===== config.mk =====
export PLATFORM = ihp-sg13g2
export DESIGN_NAME = mem_access_unit_flat
export DESIGN_NICKNAME = d
export VERILOG_FILES = /design/src/rtl/mem_access_unit_if.sv /design/src/rtl/mem_access_unit.sv /design/src/flat_wrapper.sv
export SDC_FILE = /design/constraint.sdc
export NUM_CORES = 1
export LEC_CHECK = 0
export BUFFER_PORTS_ARGS = -buffer_cell sg13g2_buf_2
export CAP_MARGIN = 0
export CORE_MARGIN = 30
export CORE_UTILIZATION = 49
export CTS_CLUSTER_DIAMETER = 40
export DETAILED_ROUTE_END_ITERATION = 6
export GPL_ROUTABILITY_DRIVEN = 0
export GPL_TIMING_DRIVEN = 0
export PLACE_DENSITY = 0.83
export SYNTH_ARGS = -nofsm -noshare
export SYNTH_HDL_FRONTEND = slang
export SYNTH_SLANG_ARGS = --single-unit

===== constraint.sdc =====
create_clock -name clk -period 1.5 [get_ports clk]
set_clock_uncertainty 0.05 [all_clocks]
set_input_delay 0.3 -clock clk [delete_from_list [all_inputs] [get_ports clk]]
set_output_delay 0.3 -clock clk [all_outputs]
set_load 0.02 [all_outputs]

===== src/rtl/mem_access_unit_if.sv =====
// Shared memory port between the MEM-stage access unit (master) and the memory (slave).
// Wait states are inserted by holding mem_ack low while mem_req is high.
interface mem_access_unit_if #(
   parameter int DATA_W = 32,
   parameter int ADDR_W = 16
);
   logic              mem_req;
   logic              mem_we;
   logic [ADDR_W-1:0] mem_addr;
   logic [DATA_W-1:0] mem_wdata;
   logic [DATA_W-1:0] mem_rdata;
   logic              mem_ack;

   modport master (
      output mem_req, mem_we, mem_addr, mem_wdata,
      input  mem_rdata, mem_ack
   );

   modport slave (
      input  mem_req, mem_we, mem_addr, mem_wdata,
      output mem_rdata, mem_ack
   );
endinterface


===== src/rtl/mem_access_unit.sv =====
// MEM-stage access controller: arbitrates one memory port between instruction fetch and
// LDR/STR data accesses, with req/ack wait states, a watchdog abort and a registered write-back.
module mem_access_unit #(
   parameter int         DATA_W   = 32,
   parameter int         ADDR_W   = 16,
   parameter int         PC_W     = 8,
   parameter logic [3:0] OP_LDR   = 4'b1101,
   parameter logic [3:0] OP_STR   = 4'b1110,
   parameter int         WAIT_MAX = 15
) (
   input  logic              clk,
   input  logic              rst_n,
   input  logic              op_valid,
   output logic              op_ready,
   input  logic [3:0]        op_code,
   input  logic [DATA_W-1:0] src1,
   input  logic [DATA_W-1:0] src2,
   input  logic [DATA_W-1:0] alu_result,
   input  logic              fetch_req,
   input  logic [PC_W-1:0]   pc,
   output logic              fetch_done,
   output logic [DATA_W-1:0] instr,
   output logic              wb_valid,
   output logic [DATA_W-1:0] wb_data,
   output logic              err,
   mem_access_unit_if.master mem
);

   typedef enum logic [1:0] {IDLE, DATA, FETCH} state_t;

   state_t     state, state_nxt;
   logic       is_load;
   logic [7:0] wait_cnt;
   logic       accept, is_mem_op, acked, timed_out;
   logic       unused_src1_hi;

   assign unused_src1_hi = ^src1[DATA_W-1:ADDR_W];

   assign op_ready  = (state == IDLE);
   assign accept    = op_valid && op_ready;
   assign is_mem_op = (op_code == OP_LDR) || (op_code == OP_STR);
   // A spurious ack with no request outstanding never completes anything.
   assign acked     = mem.mem_req && mem.mem_ack;
   assign timed_out = mem.mem_req && !mem.mem_ack && (wait_cnt == 8'(WAIT_MAX - 1));

   // NOTE: sequential state uses non-blocking (<=) so every flop samples pre-edge values.
   always_ff @(posedge clk or negedge rst_n) begin
      if (!rst_n) state <= IDLE;
      else        state <= state_nxt;
   end

   // NOTE: defaults first so every path assigns state_nxt and no latch is inferred.
   always_comb begin
      state_nxt = state;
      unique case (state)
         IDLE: begin
            if (accept && is_mem_op)   state_nxt = DATA;
            else if (!accept && fetch_req) state_nxt = FETCH;
         end
         DATA, FETCH: begin
            if (acked || timed_out) state_nxt = IDLE;
         end
         default: state_nxt = IDLE;
      endcase
   end

   // The cycle after entering DATA/FETCH raises mem_req; the request is then held stable.
   always_ff @(posedge clk or negedge rst_n) begin
      if (!rst_n) begin
         mem.mem_req   <= 1'b0;
         mem.mem_we    <= 1'b0;
         mem.mem_addr  <= '0;
         mem.mem_wdata <= '0;
         wb_valid      <= 1'b0;
         wb_data       <= '0;
         fetch_done    <= 1'b0;
         instr         <= '0;
         err           <= 1'b0;
         is_load       <= 1'b0;
         wait_cnt      <= '0;
      end else begin
         wb_valid   <= 1'b0;
         fetch_done <= 1'b0;
         err        <= 1'b0;
         unique case (state)
            IDLE: begin
               if (accept && is_mem_op) begin
                  mem.mem_addr  <= src1[ADDR_W-1:0];
                  mem.mem_wdata <= src2;
                  mem.mem_we    <= (op_code == OP_STR);
                  is_load       <= (op_code == OP_LDR);
                  wait_cnt      <= '0;
               end else if (accept) begin
                  wb_data  <= alu_result;
                  wb_valid <= 1'b1;
               end else if (fetch_req) begin
                  mem.mem_addr <= ADDR_W'(pc);
                  mem.mem_we   <= 1'b0;
                  is_load      <= 1'b0;
                  wait_cnt     <= '0;
               end
            end
            DATA, FETCH: begin
               if (!mem.mem_req) begin
                  mem.mem_req <= 1'b1;
               end else if (acked || timed_out) begin
                  mem.mem_req <= 1'b0;
                  mem.mem_we  <= 1'b0;
                  err         <= timed_out;
                  if (state == FETCH) begin
                     instr      <= acked ? mem.mem_rdata : '0;
                     fetch_done <= 1'b1;
                  end else if (is_load) begin
                     wb_data  <= acked ? mem.mem_rdata : '0;
                     wb_valid <= 1'b1;
                  end
               end else begin
                  wait_cnt <= wait_cnt + 8'd1;
               end
            end
            default: ;
         endcase
      end
   end

endmodule

===== src/flat_wrapper.sv =====
// flat-port wrapper written by rule: the top's interface ports become plain ports
module mem_access_unit_flat 
#(
   parameter int         DATA_W   = 32,
   parameter int         ADDR_W   = 16,
   parameter int         PC_W     = 8,
   parameter logic [3:0] OP_LDR   = 4'b1101,
   parameter logic [3:0] OP_STR   = 4'b1110,
   parameter int         WAIT_MAX = 15
)
  (clk, rst_n, op_valid, op_ready, op_code, src1, src2, alu_result, fetch_req, pc, fetch_done, instr, wb_valid, wb_data, err, mem_mem_req, mem_mem_we, mem_mem_addr, mem_mem_wdata, mem_mem_rdata, mem_mem_ack);
  mem_access_unit_if #(.DATA_W(DATA_W), .ADDR_W(ADDR_W)) mem_i ();
  input  logic clk;
  input  logic rst_n;
  input  logic op_valid;
  output logic op_ready;
  input  logic [3:0] op_code;
  input  logic [DATA_W-1:0] src1;
  input  logic [DATA_W-1:0] src2;
  input  logic [DATA_W-1:0] alu_result;
  input  logic fetch_req;
  input  logic [PC_W-1:0] pc;
  output logic fetch_done;
  output logic [DATA_W-1:0] instr;
  output logic wb_valid;
  output logic [DATA_W-1:0] wb_data;
  output logic err;
  output wire logic [$bits(mem_i.mem_req)-1:0] mem_mem_req;
  output wire logic [$bits(mem_i.mem_we)-1:0] mem_mem_we;
  output wire logic [$bits(mem_i.mem_addr)-1:0] mem_mem_addr;
  output wire logic [$bits(mem_i.mem_wdata)-1:0] mem_mem_wdata;
  input wire logic [$bits(mem_i.mem_rdata)-1:0] mem_mem_rdata;
  input wire logic [$bits(mem_i.mem_ack)-1:0] mem_mem_ack;
  assign mem_mem_req = mem_i.mem_req;
  assign mem_mem_we = mem_i.mem_we;
  assign mem_mem_addr = mem_i.mem_addr;
  assign mem_mem_wdata = mem_i.mem_wdata;
  assign mem_i.mem_rdata = mem_mem_rdata;
  assign mem_i.mem_ack = mem_mem_ack;
  mem_access_unit #(.DATA_W(DATA_W), .ADDR_W(ADDR_W), .PC_W(PC_W), .OP_LDR(OP_LDR), .OP_STR(OP_STR), .WAIT_MAX(WAIT_MAX)) u_core (.clk(clk), .rst_n(rst_n), .op_valid(op_valid), .op_ready(op_ready), .op_code(op_code), .src1(src1), .src2(src2), .alu_result(alu_result), .fetch_req(fetch_req), .pc(pc), .fetch_done(fetch_done), .instr(instr), .wb_valid(wb_valid), .wb_data(wb_data), .err(err), .mem(mem_i));
endmodule

---- Word level (Yosys, flattened, before mapping) ----
Cells that the tools add are included.
storage, ports and cells
  register bits ........................... 128
operators by class
  eq/ne operators ......................... 16
  muxes and demuxes ....................... 44
  add/subtract/negate cells ............... 1
  reductions and logical operators ........ 21
operators with widths
  cell                 count
  $mux 32              7
  $pmux 32 s2          1
  $mux 16              3
  $mux 8               5
  $mux 1               21
  $pmux 8 s2           1
  $ne 2x2->1 const B   5
  $reduce_and 5->1     2
  $ne 3x3->1 const B   3
  $add 8x1->8 const B  1
  $eq 4x4->1 const B   2
  $eq 8x4->1 const B   1
  $reduce_and 7->1     1
  $logic_and 1x1->1    6
  $mux 2               3
  $ne 2x1->1 const B   3
  $pmux 1 s2           2
  $pmux 2 s2           1
  $reduce_and 2->1     2
  $reduce_and 4->1     1
  $reduce_bool 2->1    2
  $reduce_and 3->1     1
  $eq 2x1->1 const B   1
  $eq 2x2->1 const B   1
  4 further kinds      6

---- Longest topological paths before layout ----
Gate-level depths: netlist of run 1.
  depth after elaboration ................. 7
  gate-level depth with buffers ........... 9

---- Worst setup path before layout of run 1 ----
No wires, ideal clock.
  path type ............................... reg-to-reg
  start ................................... register u_core.state[0]
  end ..................................... register u_core.mem.mem_addr[3] (netlist name)
  required time ........................... 1,328 ps
  stages on the path, launching flop included .. 7
  path buffers ............................ 2
  slack ................................... 201 ps
  data arrival time ....................... 1,127 ps
  cells stage by stage .................... dfrbpq_1 > buf_16 > or2_1 > nor4_2 > buf_8 > mux2_1 > mux2_1
between the ends
  cells in the longest elaborated chain, start to end .. 5
ends and longest elaborated chain
  element                                                    line                                          RTL
  start: declaration                                         mem_access_unit.sv:31                         state_t state, state_nxt;
  start signal: assignment                                   mem_access_unit.sv:49                         else state <= state_nxt;
  $logic_not 2->1 (*)                                        mem_access_unit.sv:39, mem_access_unit.sv:85
  $logic_and 1x1->1                                          mem_access_unit.sv:40                         assign accept = op_valid && op_ready;
  $logic_and 1x1->1                                          mem_access_unit.sv:87                         if (accept && is_mem_op) begin
  $ne 2x2->1 (no line) or $reduce_bool 2->1 (tied branches)  -
  $reduce_and 3->1 (no line)                                 -
Mark *: on every way between the ends. The rest lies on a longest branch, timed or not.
A chain may end at the register's enable or synchronous reset.

---- Worst setup path after layout of run 1 ----
  start ................................... register u_core.state[0]
  end ..................................... register u_core.wait_cnt[5]
between the ends
  cells in the longest elaborated chain, start to end .. 5
ends and longest elaborated chain
  element                                                   line                                          RTL
  $logic_not 2->1                                           mem_access_unit.sv:39, mem_access_unit.sv:85
  $logic_and 1x1->1                                         mem_access_unit.sv:40
  $logic_and 1x1->1                                         mem_access_unit.sv:87
  $ne 3x3->1 (no line) or $mux 8 (tied branches)            -
  $reduce_and 5->1 (no line) or $pmux 8 s2 (tied branches)  -
  end signal: assignment                                    mem_access_unit.sv:118                        wait_cnt <= wait_cnt + 8'd1;
  end: declaration                                          mem_access_unit.sv:33                         logic [7:0] wait_cnt;
Parallel ways exist; a longest one is shown, timed or not.

==> results.md, run 1 <==
- The worst setup path category is flip-flop to flip-flop.
- For this run, the number of Yosys warnings is 1.
- Synthesis produced a netlist with a net count of 666.
- The startpoint kind of the worst setup timing path is a flip-flop.
- The die covers 42,700 sq um.
- For this block, the routed nets add up to 33.0 mm of wire.
- The share of layout cells above drive strength 1 is 39.5%.
- The total Metal4 wirelength after detailed routing is 1.67 mm.
- The floorplan step set the die height to 207 microns.
- The synthesized area divided by synthesized cell count is 20.2 sq um.
- In this run, flip-flops and latches consume 45.7% of the power.
- The sink of the worst hold path is u_core.mem.mem_addr[8]$_DFFE_PN0P_.
- The sort of element at the end of the critical path is a flip-flop.
- The cell count after synthesis is 521.
- The switching power total is 3.97 mW.
- The clock input transition at the sequential cells of the worst setup and hold paths is 0.02 ns.
- The clock tree from TritonCTS is done.
- The number of hold-repair buffers added at the cts stage is 0.
- The startpoint of the lowest-slack register-to-register path is u_core.state[0]$_DFFE_PN0P_.
- Per report_power, the combinational group accounts for 25.1% of the total.
- The combined global-route utilization of all metal layers is 9.96%.
- The endpoint arrival time on the critical path is 1.66 ns.
- In the layout the commonest cells are buf_2, dfrbpq_1, inv_1.
- In this run the most critical hold path is launched from src1[8].
- The via count of the first global-routing pass is 5,375.
- In this run the tightest slew margin relative to its limit is 89.8%.
- The clock network latency to the later pin of the worst-skew pair is 0.36 ns.
- The combined area of all synthesized cells is 10,500 sq um.
- The internal cell power is 11.2 mW.
- Among all flip-flop cells after synthesis, the most frequent one is dfrbpq_1.
- Static timing analysis puts the maximum clock frequency at 684 MHz.
- The first global-routing pass estimated 46.0 mm of wire.
- Compared with the post-synthesis result, the final layout area differs by 40.3%.
- Fill cells in the final layout number 876.
- The max-fanout violation count is 1.
- The final-report setup violation count is 0.
- The number of max-slew violations in the final report is 0.
- The final-stage net count is 1,017.
- The count of input and output buffers is 246.
- The distinct cell type count after synthesis is 31.
- The x dimension of the die is 207 microns.
- The initial core utilization is 50.2%.
- In this run the deepest clock path goes through 3 buffers.
- The maximum level of the CTS H-tree is 5.
- The worst path uses 97.5% of the clock period.
- The smallest setup slack after layout is 0.0380 ns.
- The worst register-to-register path has a depth of 10.
- The analysis attributes to cell leakage a power of 533 nW.
- Per report_power, the clock group accounts for 29.3% of the total.
- Measured on the finished design, the core utilization comes to 70.4%.
- The endpoint identified for the worst register-to-register timing path is u_core.wait_cnt[5]$_DFFE_PN0P_.
- The final global-route overflow total is 0.
- Entering global routing, the biggest net connects 17 pins.
- The core outline area is 21,000 sq um.
- IR analysis of the VDD net gives a maximum drop of 19,200 uV.
- Counting instances, the worst hold path has a depth of 3.
- After the first detailed-routing iteration, the DRC count stood at 506.
- In this run switching power makes up 26.1% of total power.
- At the placement stage, the worst setup path has a slack of -0.626 ns.
- Along the worst path, the maximum fanout reaches 8.
- After detailed routing, the Metal3 layer carries 12.0 mm of wire.
- The total count of hold-check failures in the final report is 0.
- The clock buffer count from CTS is 49.
- The minimum clock period after layout is 1.46 ns.
- Before antenna repair, the detailed router went through 4 iterations.
- In this run the count of I/O pins placed on the die edge is 263.
- The via count is 5,442.
- Once detail routing completed, the nets flagged for antenna violations numbered 0.
- The clock root buffer master is buf_8.
- The biggest area contributor in the post-synthesis netlist is dfrbpq_1.
- After floorplanning, the core was divided into 38 placement rows.
- The worst endpoint required time is 1.69 ns.
- By area the synthesized netlist is led by dfrbpq_1, mux2_1, inv_1.
- The total clock sinks is 128.
- The path class of the tightest hold or removal check is input pin to flip-flop.
- After synthesis the netlist holds a flip-flop and latch count of 128.
- The area share of the leading cell type in the synthesized netlist is 59.6%.
- The count of inserted tapcells is 0.
- At the pin with the least slew margin, the transition time is 0.256 ns.
- The checks that failed: fanout limit.
- The number of maximum-capacitance constraint violations is 0.
- The routed wirelength normalized by instance count is 37.9 microns.
- The run finished, with violations left.
- The post-synthesis sequential area ratio is 59.6%.
- The DRC violation count after routing is 0.
- The power per cell area is 1030 nW/um^2.
- After detailed routing, the wire length on Metal2 is 19.3 mm.
- The total chip power is 15.2 mW.
- The initial antenna violation count is 0.
- 0 antenna diodes ended up in the layout.
- The via-per-instance ratio is 6.26.
- The slack of the worst reg-to-reg path is 0.04 ns.
- The half-perimeter wire length after detailed placement is 25.0 mm.
- Leaving out fill and tap cells, the most frequent cell in the layout is buf_2.
[power groups by stage]
stage / logic [mW] / registers (mW) / clock network, mW
3_5_place_dp: 3.67 / 6.92 / 0
5_1_grt: 4.03 / 7.02 / 4.63
4_1_cts: 3.77 / 6.93 / 4.46
3_3_place_gp: 3.52 / 6.88 / 0
6_report: 3.81 / 6.93 / 4.44
2_1_floorplan: 1.26 / 7.54 / 0
[worst max-delay path: stages (launching register included)]
cell and delay, ns:
dfrbpq_1 0.20, buf_16 0.09, or2_1 0.14, nor4_2 0.21, buf_1 0.11, buf_1 0.15, nor4_2 0.09, a21oi_2 0.08
buf_8 0.10, buf_1 0.08, a21oi_2 0.05
[what timing repair did]
item | CTS | global route
pin swaps | 4 | 3
endpoints found under the setup margin | 72 | 66
setup buffers | 4 | 3
gates resized for setup | 14 | 15
[routing by layer]
metal   track usage [%]  share of wire [%]
Metal5                0              0.027
Metal4            0.165                5.1
Metal3             12.9                 36
Metal2             28.6                 59
[Yosys cell counts (all sizes together) (7+ instances only)]
library cell,number
a22oi,36
buf,34
nand2,16
dfrbpq,128
o21ai,52
mux2,81
and2,7
nand3,37
inv,88
a21oi,11
nor2,10
[stage by stage]
| step | TNS [ns] | area, sq um | instances | hold slack [ns] |
|---|---|---|---|---|
| floorplan | 0 | 10500 | 521 | 0.227 |
| global placement | -71.87 | 12800 | 767 | 0.236 |
| detailed placement | -26.77 | 13100 | 814 | 0.246 |
| CTS | 0 | 14700 | 867 | 0.0374 |
| global route | -0.00257 | 14800 | 870 | 0.0269 |
| finish | 0 | 14800 | 870 | 0.0516 |
[sequential cells by signal, summed over array words and instances (netlist names)]
name	cells
u_core.mem.mem_we	1
u_core.wb_valid	1
u_core.err	1
u_core.instr	32
u_core.mem.mem_addr	16
u_core.fetch_done	1
u_core.wait_cnt	8
u_core.state	2
u_core.mem.mem_req	1
u_core.wb_data	32
u_core.is_load	1
u_core.mem.mem_wdata	32
[area by class of cell]
| class | instances | area, sq um | share of cell area (%) |
|---|---|---|---|
| timing repair buffer | 300 | 2720 | 18.4 |
| clock buffer | 49 | 1500 | 10.2 |
| buffer | 34 | 454 | 3.07 |
| multi-input combinational | 271 | 3330 | 22.6 |
| sequential | 128 | 6270 | 42.5 |
| inverter | 88 | 481 | 3.26 |
[cells by family (layout without fill, tap and decap cells)]
logic type             count (synthesis)  after routing  share of synthesized area, %
AO/OA/AOI/OAI                        101            101                          9.59
buffers and inverters                122            471                          8.84
multiplexers                          81             81                          14.0
XOR/XNOR                               3              3                         0.414
AND/OR/NAND/NOR                       86             86                          7.55
flip-flops                           128            128                          59.6
[worst max path at each step]
stage | to | start | slack [ns]
6_report | u_core.wait_cnt[5]$_DFFE_PN0P_ | u_core.state[0]$_DFFE_PN0P_ | 0.04
5_1_grt | u_core.wait_cnt[5]$_DFFE_PN0P_ | u_core.state[0]$_DFFE_PN0P_ | -0.003
4_1_cts | u_core.mem.mem_wdata[8]$_DFFE_PN0P_ | u_core.state[0]$_DFFE_PN0P_ | 0.0004
3_5_place_dp | u_core.mem.mem_wdata[17]$_DFFE_PN0P_ | op_code[0] | -0.63
3_3_place_gp | u_core.wb_data[12]$_DFFE_PN0P_ | rst_n | -0.59
2_1_floorplan | u_core.mem.mem_addr[3]$_DFFE_PN0P_ | u_core.state[0]$_DFFE_PN0P_ | 0.20
No activity file was read; power rests on OpenSTA's default activity.
==> run 2, diff against run 1 <==
- CTS_BUF_LIST: default -> sg13g2_buf_16
==> results.md, run 2 (synthesis gave the netlist of run 1 again) <==
- The instance area at placement is 13,100 sq um (unchanged).
- In the layout the commonest cells are buf_2, dfrbpq_1, inv_1.
- The via count is 5,609 (+3.1%).
- The clock input transition at the sequential cells of the worst setup and hold paths is 0.02 ns (about the same).
- The count of input and output buffers is 246 (unchanged).
- The total count of hold-check failures in the final report is 0 (unchanged).
- The initial core utilization is 50.2% (unchanged).
- The x dimension of the die is 207 microns (unchanged).
- The global-route wire length before repair was 47.3 mm (+2.9%).
- The critical-path maximum fanout is 8 (unchanged).
- The worst setup path category is flip-flop to flip-flop.
- TritonCTS built the clock tree.
- The die outline height came to 207 microns (unchanged).
- The library cell used most frequently in the layout, excluding fill and tap cells, is buf_2.
- The smallest setup slack after layout came to -0.0319 ns (-0.0700 ns).
- The area growth from synthesis to layout is 47.0%.
- The max-fanout violation count is 1 (unchanged).
- The summed area of non-filler cells in the final layout came to 15,500 sq um (+4.8%).
- The count of inserted tapcells is 0 (unchanged).
- The startpoint kind of the worst setup timing path is a flip-flop.
- The largest net degree at the start of global routing is 17 (unchanged).
- The via-per-instance ratio is 6.46 (+3.3%).
- The final routed wirelength across all metal layers is 33.9 mm (+2.7%).
- The die outline area is 42,700 sq um (unchanged).
- The total clock sinks is 128 (unchanged).
- The number of DRC violations after detailed-routing iteration 0 is 422 (-17%).
- The endpoint arrival time on the critical path came to 1.63 ns (-0.03 ns).
- The fmax was 653 MHz (-4.6%).
- The maximum level of the CTS H-tree is 5 (unchanged).
- The peak supply drop is 37,000 uV (+93%).
- The power per cell area is 1110 nW/um^2 (+7.4%).
- The core outline area was 21,000 sq um (unchanged).
- The cell depth of the worst flop-to-flop path is 9 (-1).
- The number of hold-repair buffers added at the cts stage is 0 (unchanged).
- The DRC violation count after routing came to 0 (unchanged).
- The largest registers in the layout are u_core.instr x32, u_core.mem.mem_wdata x32, u_core.wb_data x32.
- The number of rows created at floorplan is 38 (unchanged).
- The routed wirelength normalized by instance count was 39.0 microns (+3.0%).
- The sort of element at the end of the critical path is a flip-flop.
- The minimum clock period after layout was 1.53 ns (+0.0700 ns).
- The clock buffer count from CTS came to 49 (unchanged).
- The final reports fail on fanout limit, setup timing.
- The leakage power is 517 nW (-3.0%).
- The clock network latency to the later pin of the worst-skew pair is 0.28 ns (-0.08 ns).
- The transition at the pin with the smallest max-transition slack is 0.262 ns (+0.00522 ns).
- The number of maximum-capacitance constraint violations is 0 (unchanged).
- The top-level port count is 263 (unchanged).
- The number of max-slew violations in the final report is 0 (unchanged).
- The worst endpoint required time came to 1.60 ns (-0.09 ns).
- The half-perimeter wire length after detailed placement came to 25.0 mm (unchanged).
- Setup repair after global routing could not meet its margin everywhere.
- The Metal2 layer wirelength in the final routing is 19.0 mm (-1.5%).
- The final-stage net count is 1,015 (-0.20%).
- The detailed-router iteration count before antenna repair is 5 (+1).
- The share of layout cells above drive strength 1 is 39.3% (-0.25 points).
- The via count of the first global-routing pass is 5,529 (+2.9%).
- The worst slew margin relative to its limit is 89.6% (-0.21 points).
- The clock tree buffer depth is 3 (unchanged).
- The total Metal4 wirelength after detailed routing was 2.52 mm (+51%).
- The smallest hold slack is 0.140 ns (+0.0879 ns).
- The combined global-route utilization of all metal layers is 10.2% (+0.27 points).
- The clock root buffer master is buf_16.
- The Metal3 wire length came to 12.3 mm (+2.9%).
- The ratio of final minimum period to clock period is 102% (+4.7 points).
- The initial antenna violation count came to 0 (unchanged).
- The worst hold path stage count came to 3 (unchanged).
- The final-report setup violation count was 1 (+1).
- The run finished, with violations left.
- The final global-route overflow total is 0 (unchanged).
- The count of antenna-violating nets left after detailed routing came to 0 (unchanged).
- The count of antenna diodes in the layout is 0 (unchanged).
- The type of the worst min-delay path is input pin to flip-flop.
==> run 2: changes by cell type in the layout (fill, tap and decap cells not counted) <==
cell | before | now
buf_1 | 55 | 56
buf_16 | 17 | 50
buf_2 | 258 | 254
buf_8 | 44 | 12
==> run 2: layout make-up <==
type	instances	area (sq um)
buffer	34	468
fill	788	5480
inverter	88	481
timing repair buffer	298	2700
sequential	128	6270
clock buffer	49	2220
multi-input combinational	271	3330
==> run 2: power breakdown <==
group	switching, mW	internal (mW)
clock	1.59	4.72
combinational	2.20	1.63
sequential	0.511	6.44
total	4.30	12.8
==> run 2: final timing paths <==
path                       slack (ns)                             endpoint                           startpoint
setup reg to reg                -0.03          u_core.instr[2]$_DFFE_PN0P_       u_core.wait_cnt[1]$_DFFE_PN0P_
min in group asynchronous        0.30       u_core.wb_data[24]$_DFFE_PN0P_                                rst_n
max in group asynchronous        0.15        u_core.wb_data[8]$_DFFE_PN0P_                                rst_n
setup / recovery                -0.03          u_core.instr[2]$_DFFE_PN0P_       u_core.wait_cnt[1]$_DFFE_PN0P_
hold / removal                   0.14   u_core.mem.mem_addr[8]$_DFFE_PN0P_                              src1[8]
hold reg to reg                  0.25  u_core.mem.mem_addr[14]$_DFFE_PN0P_  u_core.mem.mem_addr[14]$_DFFE_PN0P_
==> run 2: worst max-delay path, cell delays in order (launching register included) <==
cell and delay [ns]:
dfrbpq_1 0.19, buf_8 0.09, nor2b_2 0.11, and4_1 0.16, o21ai_1 0.08, buf_1 0.14
buf_1 0.14, buf_1 0.19, a22oi_1 0.18, inv_1 0.09
==> run 2: routing by layer <==
layer / GRT usage (%) / up-vias / part of all wire (%)
Metal1: - / 2568 / -
Metal2: 28.8 / 2704 / 56
Metal3: 13.1 / 335 / 36
Metal4: 0.909 / 2 / 7.4
Metal5: 0 / - / 0.0059
==> run 2: metrics by stage <==
stage               setup slack [ns]  utilization, %  power (mW)  instances  setup TNS (ns)
floorplan                      0.201               -        8.80        521               0
global placement              -0.595            60.9        10.4        767          -71.87
detailed placement            -0.626            62.5        10.6        814          -26.77
CTS                           0.0191            73.6        17.0        867               0
global route                 -0.0371            73.8        17.6        868         -0.0443
finish                       -0.0319            73.8        17.1        868         -0.0319
==> run 2: timing repair <==
item	in CTS	in global routing
cloned	0	0
setup buffers	4	1
pin swaps	3	3
resized for setup	18	10
endpoints found under the setup margin	68	38
==> run 3, diff against run 2 <==
- ABC_AREA: default -> 1
- CORE_UTILIZATION: 49 -> 50
- PLACE_DENSITY: 0.83 -> 0.84
==> results.md, run 3 <==
- The flow ran to the end, but the final reports show violations.
- The checks that failed: fanout limit.
- Leaving out fill and tap cells, the most frequent cell in the layout is buf_2.
- The detailed-router iteration count before antenna repair was 4 (-1).
- The die outline height is 208 microns (+0.82%).
- The power per cell area is 1170 nW/um^2 (+6.1%).
- The commonest cells after synthesis are dfrbpq_1, nand3_1, nand2_1.
- The count of antenna diodes in the layout is 0 (unchanged).
- The worst register-to-register path ends at u_core.wb_data[28]$_DFFE_PN0P_.
- The synthesized area divided by synthesized cell count came to 17.6 sq um (-13%).
- The count of inserted tapcells is 0 (unchanged).
- The critical path launch point is u_core.state[0]$_DFFE_PN0P_.
- The endpoint arrival time on the critical path is 1.53 ns (-0.10 ns).
- The number of storage elements in the synthesis netlist is 128 (unchanged).
- The Metal2 layer wirelength in the final routing is 15.7 mm (-18%).
- The clock buffer count from CTS was 49 (unchanged).
- The cell depth of the worst flop-to-flop path is 15 (+6).
- The initial antenna violation count came to 0 (unchanged).
- The Yosys warning count is 1 (unchanged).
- The worst slew margin relative to its limit is 89.9% (+0.37 points).
- The clock network latency to the later pin of the worst-skew pair is 0.28 ns (about the same).
- The total Metal4 wirelength after detailed routing is 742 microns (-71%).
- The worst setup path category is flip-flop to flip-flop.
- The startpoint of the lowest-slack register-to-register path is u_core.state[0]$_DFFE_PN0P_.
- The most area-hungry cell type in the Yosys netlist is dfrbpq_1.
- The biggest cell delay along the critical path is 0.20 ns (about the same).
- The clock tree buffer depth came to 3 (unchanged).
- The final-stage net count is 1,133 (+12%).
- The count of input and output buffers was 246 (unchanged).
- The Metal3 wire length is 15.1 mm (+22%).
- The smallest hold slack is 0.139 ns (-0.000563 ns).
- The worst endpoint required time was 1.61 ns (about the same).
- The number of maximum-capacitance constraint violations is 0 (unchanged).
- The transition at the pin with the smallest max-transition slack is 0.252 ns (-0.00930 ns).
- The area growth from synthesis to layout is 46.5%.
- The total clock sinks is 128 (unchanged).
- The worst setup path is captured at a flip-flop.
- The distinct cell type count after synthesis was 28 (-9.7%).
- The half-perimeter wire length after detailed placement is 24.8 mm (-0.59%).
- In this design, the critical path's most frequently occurring cell is buf_8.
- In this run the worst hold path is classified as input pin to flip-flop.
- The die outline area came to 43,400 sq um (+1.6%).
- The final-layout fill cell count is 920 (+17%).
- The top-level port count came to 263 (unchanged).
- The count of antenna-violating nets left after detailed routing is 0 (unchanged).
- The largest net degree at the start of global routing is 17 (unchanged).
- The via-per-instance ratio was 5.60 (-13%).
- The slack of the worst reg-to-reg path is 0.07 ns (+0.10 ns).
- The final standard cell utilization of the core is 73.9% (about the same).
- The fmax is 700 MHz (+7.3%).
- The DRC violation count after routing came to 0 (unchanged).
- Leaving out fill and tap cells, the most frequent cells in the layout are buf_2, dfrbpq_1, nand3_1.
- The final global-route overflow total was 0 (unchanged).
- By area the synthesized netlist is led by dfrbpq_1, nand3_1, mux2_1.
- The clock input transition at the sequential cells of the worst setup and hold paths was 0.02 ns (about the same).
- The via count of the first global-routing pass was 5,852 (+5.8%).
- The signal on the critical path passes through inv_2, nor2_2, inv_1, nand2_1, buf_4, buf_8, nand3_1, buf_2, nor2b_2, buf_8, buf_8, buf_16, buf_8, nor2_2, a21oi_2.
- The post-route non-filler standard cell count is 986 (+14%).
- The core outline area was 21,800 sq um (+4.0%).
- The leakage power was 518 nW (+0.31%).
- By instance count, the leading cell after synthesis is dfrbpq_1.
- The total number of cells along the worst setup path was 15 (+6).
- STA classifies the critical path startpoint as a flip-flop.
- The number of max-slew violations in the final report came to 0 (unchanged).
- The global-route wire length before repair was 44.2 mm (-6.6%).
- The number of rows created at floorplan is 39 (+2.6%).
- The maximum level of the CTS H-tree is 5 (unchanged).
- The ratio of final minimum period to clock period is 95.2% (-6.9 points).
- The post-synthesis sequential area ratio is 57.1% (-2.5 points).
- The initial core utilization is 50.4% (+0.20 points).
- Clock tree synthesis selected as its root buffer the cell buf_16.
- The worst-path cell with the longest stage delay is dfrbpq_2.
- The total count of hold-check failures in the final report was 0 (unchanged).
- In the final layout, the registers with the most flip-flops are u_core.instr x32, u_core.mem.mem_wdata x32, u_core.wb_data x32.
- The endpoint of the worst setup timing path is u_core.wb_data[28]$_DFFE_PN0P_.
- The routed wirelength normalized by instance count is 31.9 microns (-18%).
- The max-fanout violation count is 1 (unchanged).
- The cell count after synthesis is 623 (+20%).
- The final-report setup violation count is 0 (-1).
- The x dimension of the die is 208 microns (+0.82%).
- The final routed wirelength across all metal layers is 31.5 mm (-7.1%).
- The dominant delay contributor by cell family on the critical path is buffers and inverters.
- The via count is 5,518 (-1.6%).
- The predominant post-synthesis flop cell is dfrbpq_1.
- The post-synthesis net count was 768 (+15%).
- Setup repair after global routing could not meet its margin everywhere.
- The critical-path maximum fanout was 8 (unchanged).
- The number of DRC violations after detailed-routing iteration 0 is 267 (-37%).
- The combined global-route utilization of all metal layers is 9.33% (-0.90 points).
- The multi-input combinational cell area is 3880 sq um (+17%).
- The clock tree from TritonCTS is done.
- The combined area of all synthesized cells was 11,000 sq um (+4.4%).
- The cell total after placement is 928 (+14%).
- The area occupied by registers came to 6270 sq um (about the same).
- The number of buffers and inverters on the critical path is 9 (+4).
- The area share of the leading cell type in the synthesized netlist came to 57.1% (-2.5 points).
- The minimum clock period after layout came to 1.43 ns (-0.104 ns).
- The highest signal layer in the routed design is Metal4.
- The share of layout cells above drive strength 1 came to 40.6% (+1.3 points).
- The peak supply drop is 16,500 uV (-55%).
[run 3: cell count changes after synthesis, moves of 5 or more]
cell,previous run,this run
nand2b_1,2,10
nor2_1,9,35
and2_1,7,32
nor2_2,1,23
inv_1,88,62
a22oi_1,36,0
nand3_1,37,69
nand2_1,15,68
nor3_1,0,5
a21oi_1,7,25
a21oi_2,4,20
mux2_1,78,32
buf_2,3,10
o21ai_1,52,59
[run 3: worst min-delay path by stage]
| stage | slack [ns] | from | depth (start not counted) | end |
|---|---|---|---|---|
| floorplan | 0.23 | u_core.is_load$_DFFE_PN0P_ | 2 | u_core.is_load$_DFFE_PN0P_ |
| global placement | 0.23 | u_core.mem.mem_we$_DFFE_PN0P_ | 2 | u_core.mem.mem_we$_DFFE_PN0P_ |
| detailed placement | 0.24 | u_core.mem.mem_we$_DFFE_PN0P_ | 2 | u_core.mem.mem_we$_DFFE_PN0P_ |
| CTS | 0.12 | src1[12] | 3 | u_core.mem.mem_addr[12]$_DFFE_PN0P_ |
| global route | 0.12 | src1[14] | 3 | u_core.mem.mem_addr[14]$_DFFE_PN0P_ |
| finish | 0.14 | src1[12] | 3 | u_core.mem.mem_addr[12]$_DFFE_PN0P_ |
[run 3: cell families (layout without fill, tap and decap cells)]
family	after synthesis	count (layout)	synth area share, %
buffers and inverters	103	466	7.78
and+or+nand+nor	255	255	20.2
muxes	32	32	5.28
DFF	128	128	57.1
xor gates and xnor gates	1	1	0.132
AOI/OAI and AO/OA	104	104	9.58
[run 3: metrics by stage]
| stage | worst slack (ns) | area [sq um] | total power, mW | setup TNS (ns) |
|---|---|---|---|---|
| 6_report | 0.0721 | 16100 | 18.9 | 0 |
| 5_1_grt | -0.0191 | 16100 | 19.6 | -0.0243 |
| 4_1_cts | 0.0149 | 16000 | 18.9 | 0 |
| 3_5_place_dp | -0.648 | 13600 | 12.4 | -31.15 |
| 3_3_place_gp | -0.674 | 13200 | 12.1 | -80.68 |
| 2_1_floorplan | 0.219 | 11000 | 10.1 | 0 |
[run 3: worst register-to-register path, stage by stage (launching register included)]
cell,delay [ns]
dfrbpq_2,0.20
inv_2,0.05
nor2_2,0.06
inv_1,0.04
nand2_1,0.03
buf_4,0.10
buf_8,0.08
nand3_1,0.08
buf_2,0.09
nor2b_2,0.09
buf_8,0.08
buf_8,0.10
buf_16,0.08
buf_8,0.09
nor2_2,0.07
a21oi_2,0.04
[run 3: final cells by class]
class | count | share of cell area (%)
Multi-Input combinational cell | 392 | 24.1
Timing Repair Buffer | 314 | 17.8
Buffer | 38 | 3.05
Sequential cell | 128 | 39.0
Clock buffer | 49 | 13.8
Inverter | 65 | 2.28
[run 3: timing repair]
action | in CTS | in global routing
setup buffers | 6 | 3
endpoints found under the setup margin | 85 | 80
pin swaps | 2 | 3
hold buffers | 0 | 0
gates resized for setup | 28 | 15
[run 3: report_power, final]
group	internal [mW]	switching, mW	total, mW
clock network	4.72	1.51	6.23
registers	6.71	0.536	7.24
logic	2.26	3.14	5.40
total	13.7	5.19	18.9
[run 3: per-layer routing]
layer	vias to the layer above	global-route usage, %
Metal1	2863	-
Metal2	2532	21.9
Metal3	123	15.9
Metal4	0	0.0723
Metal5	-	0
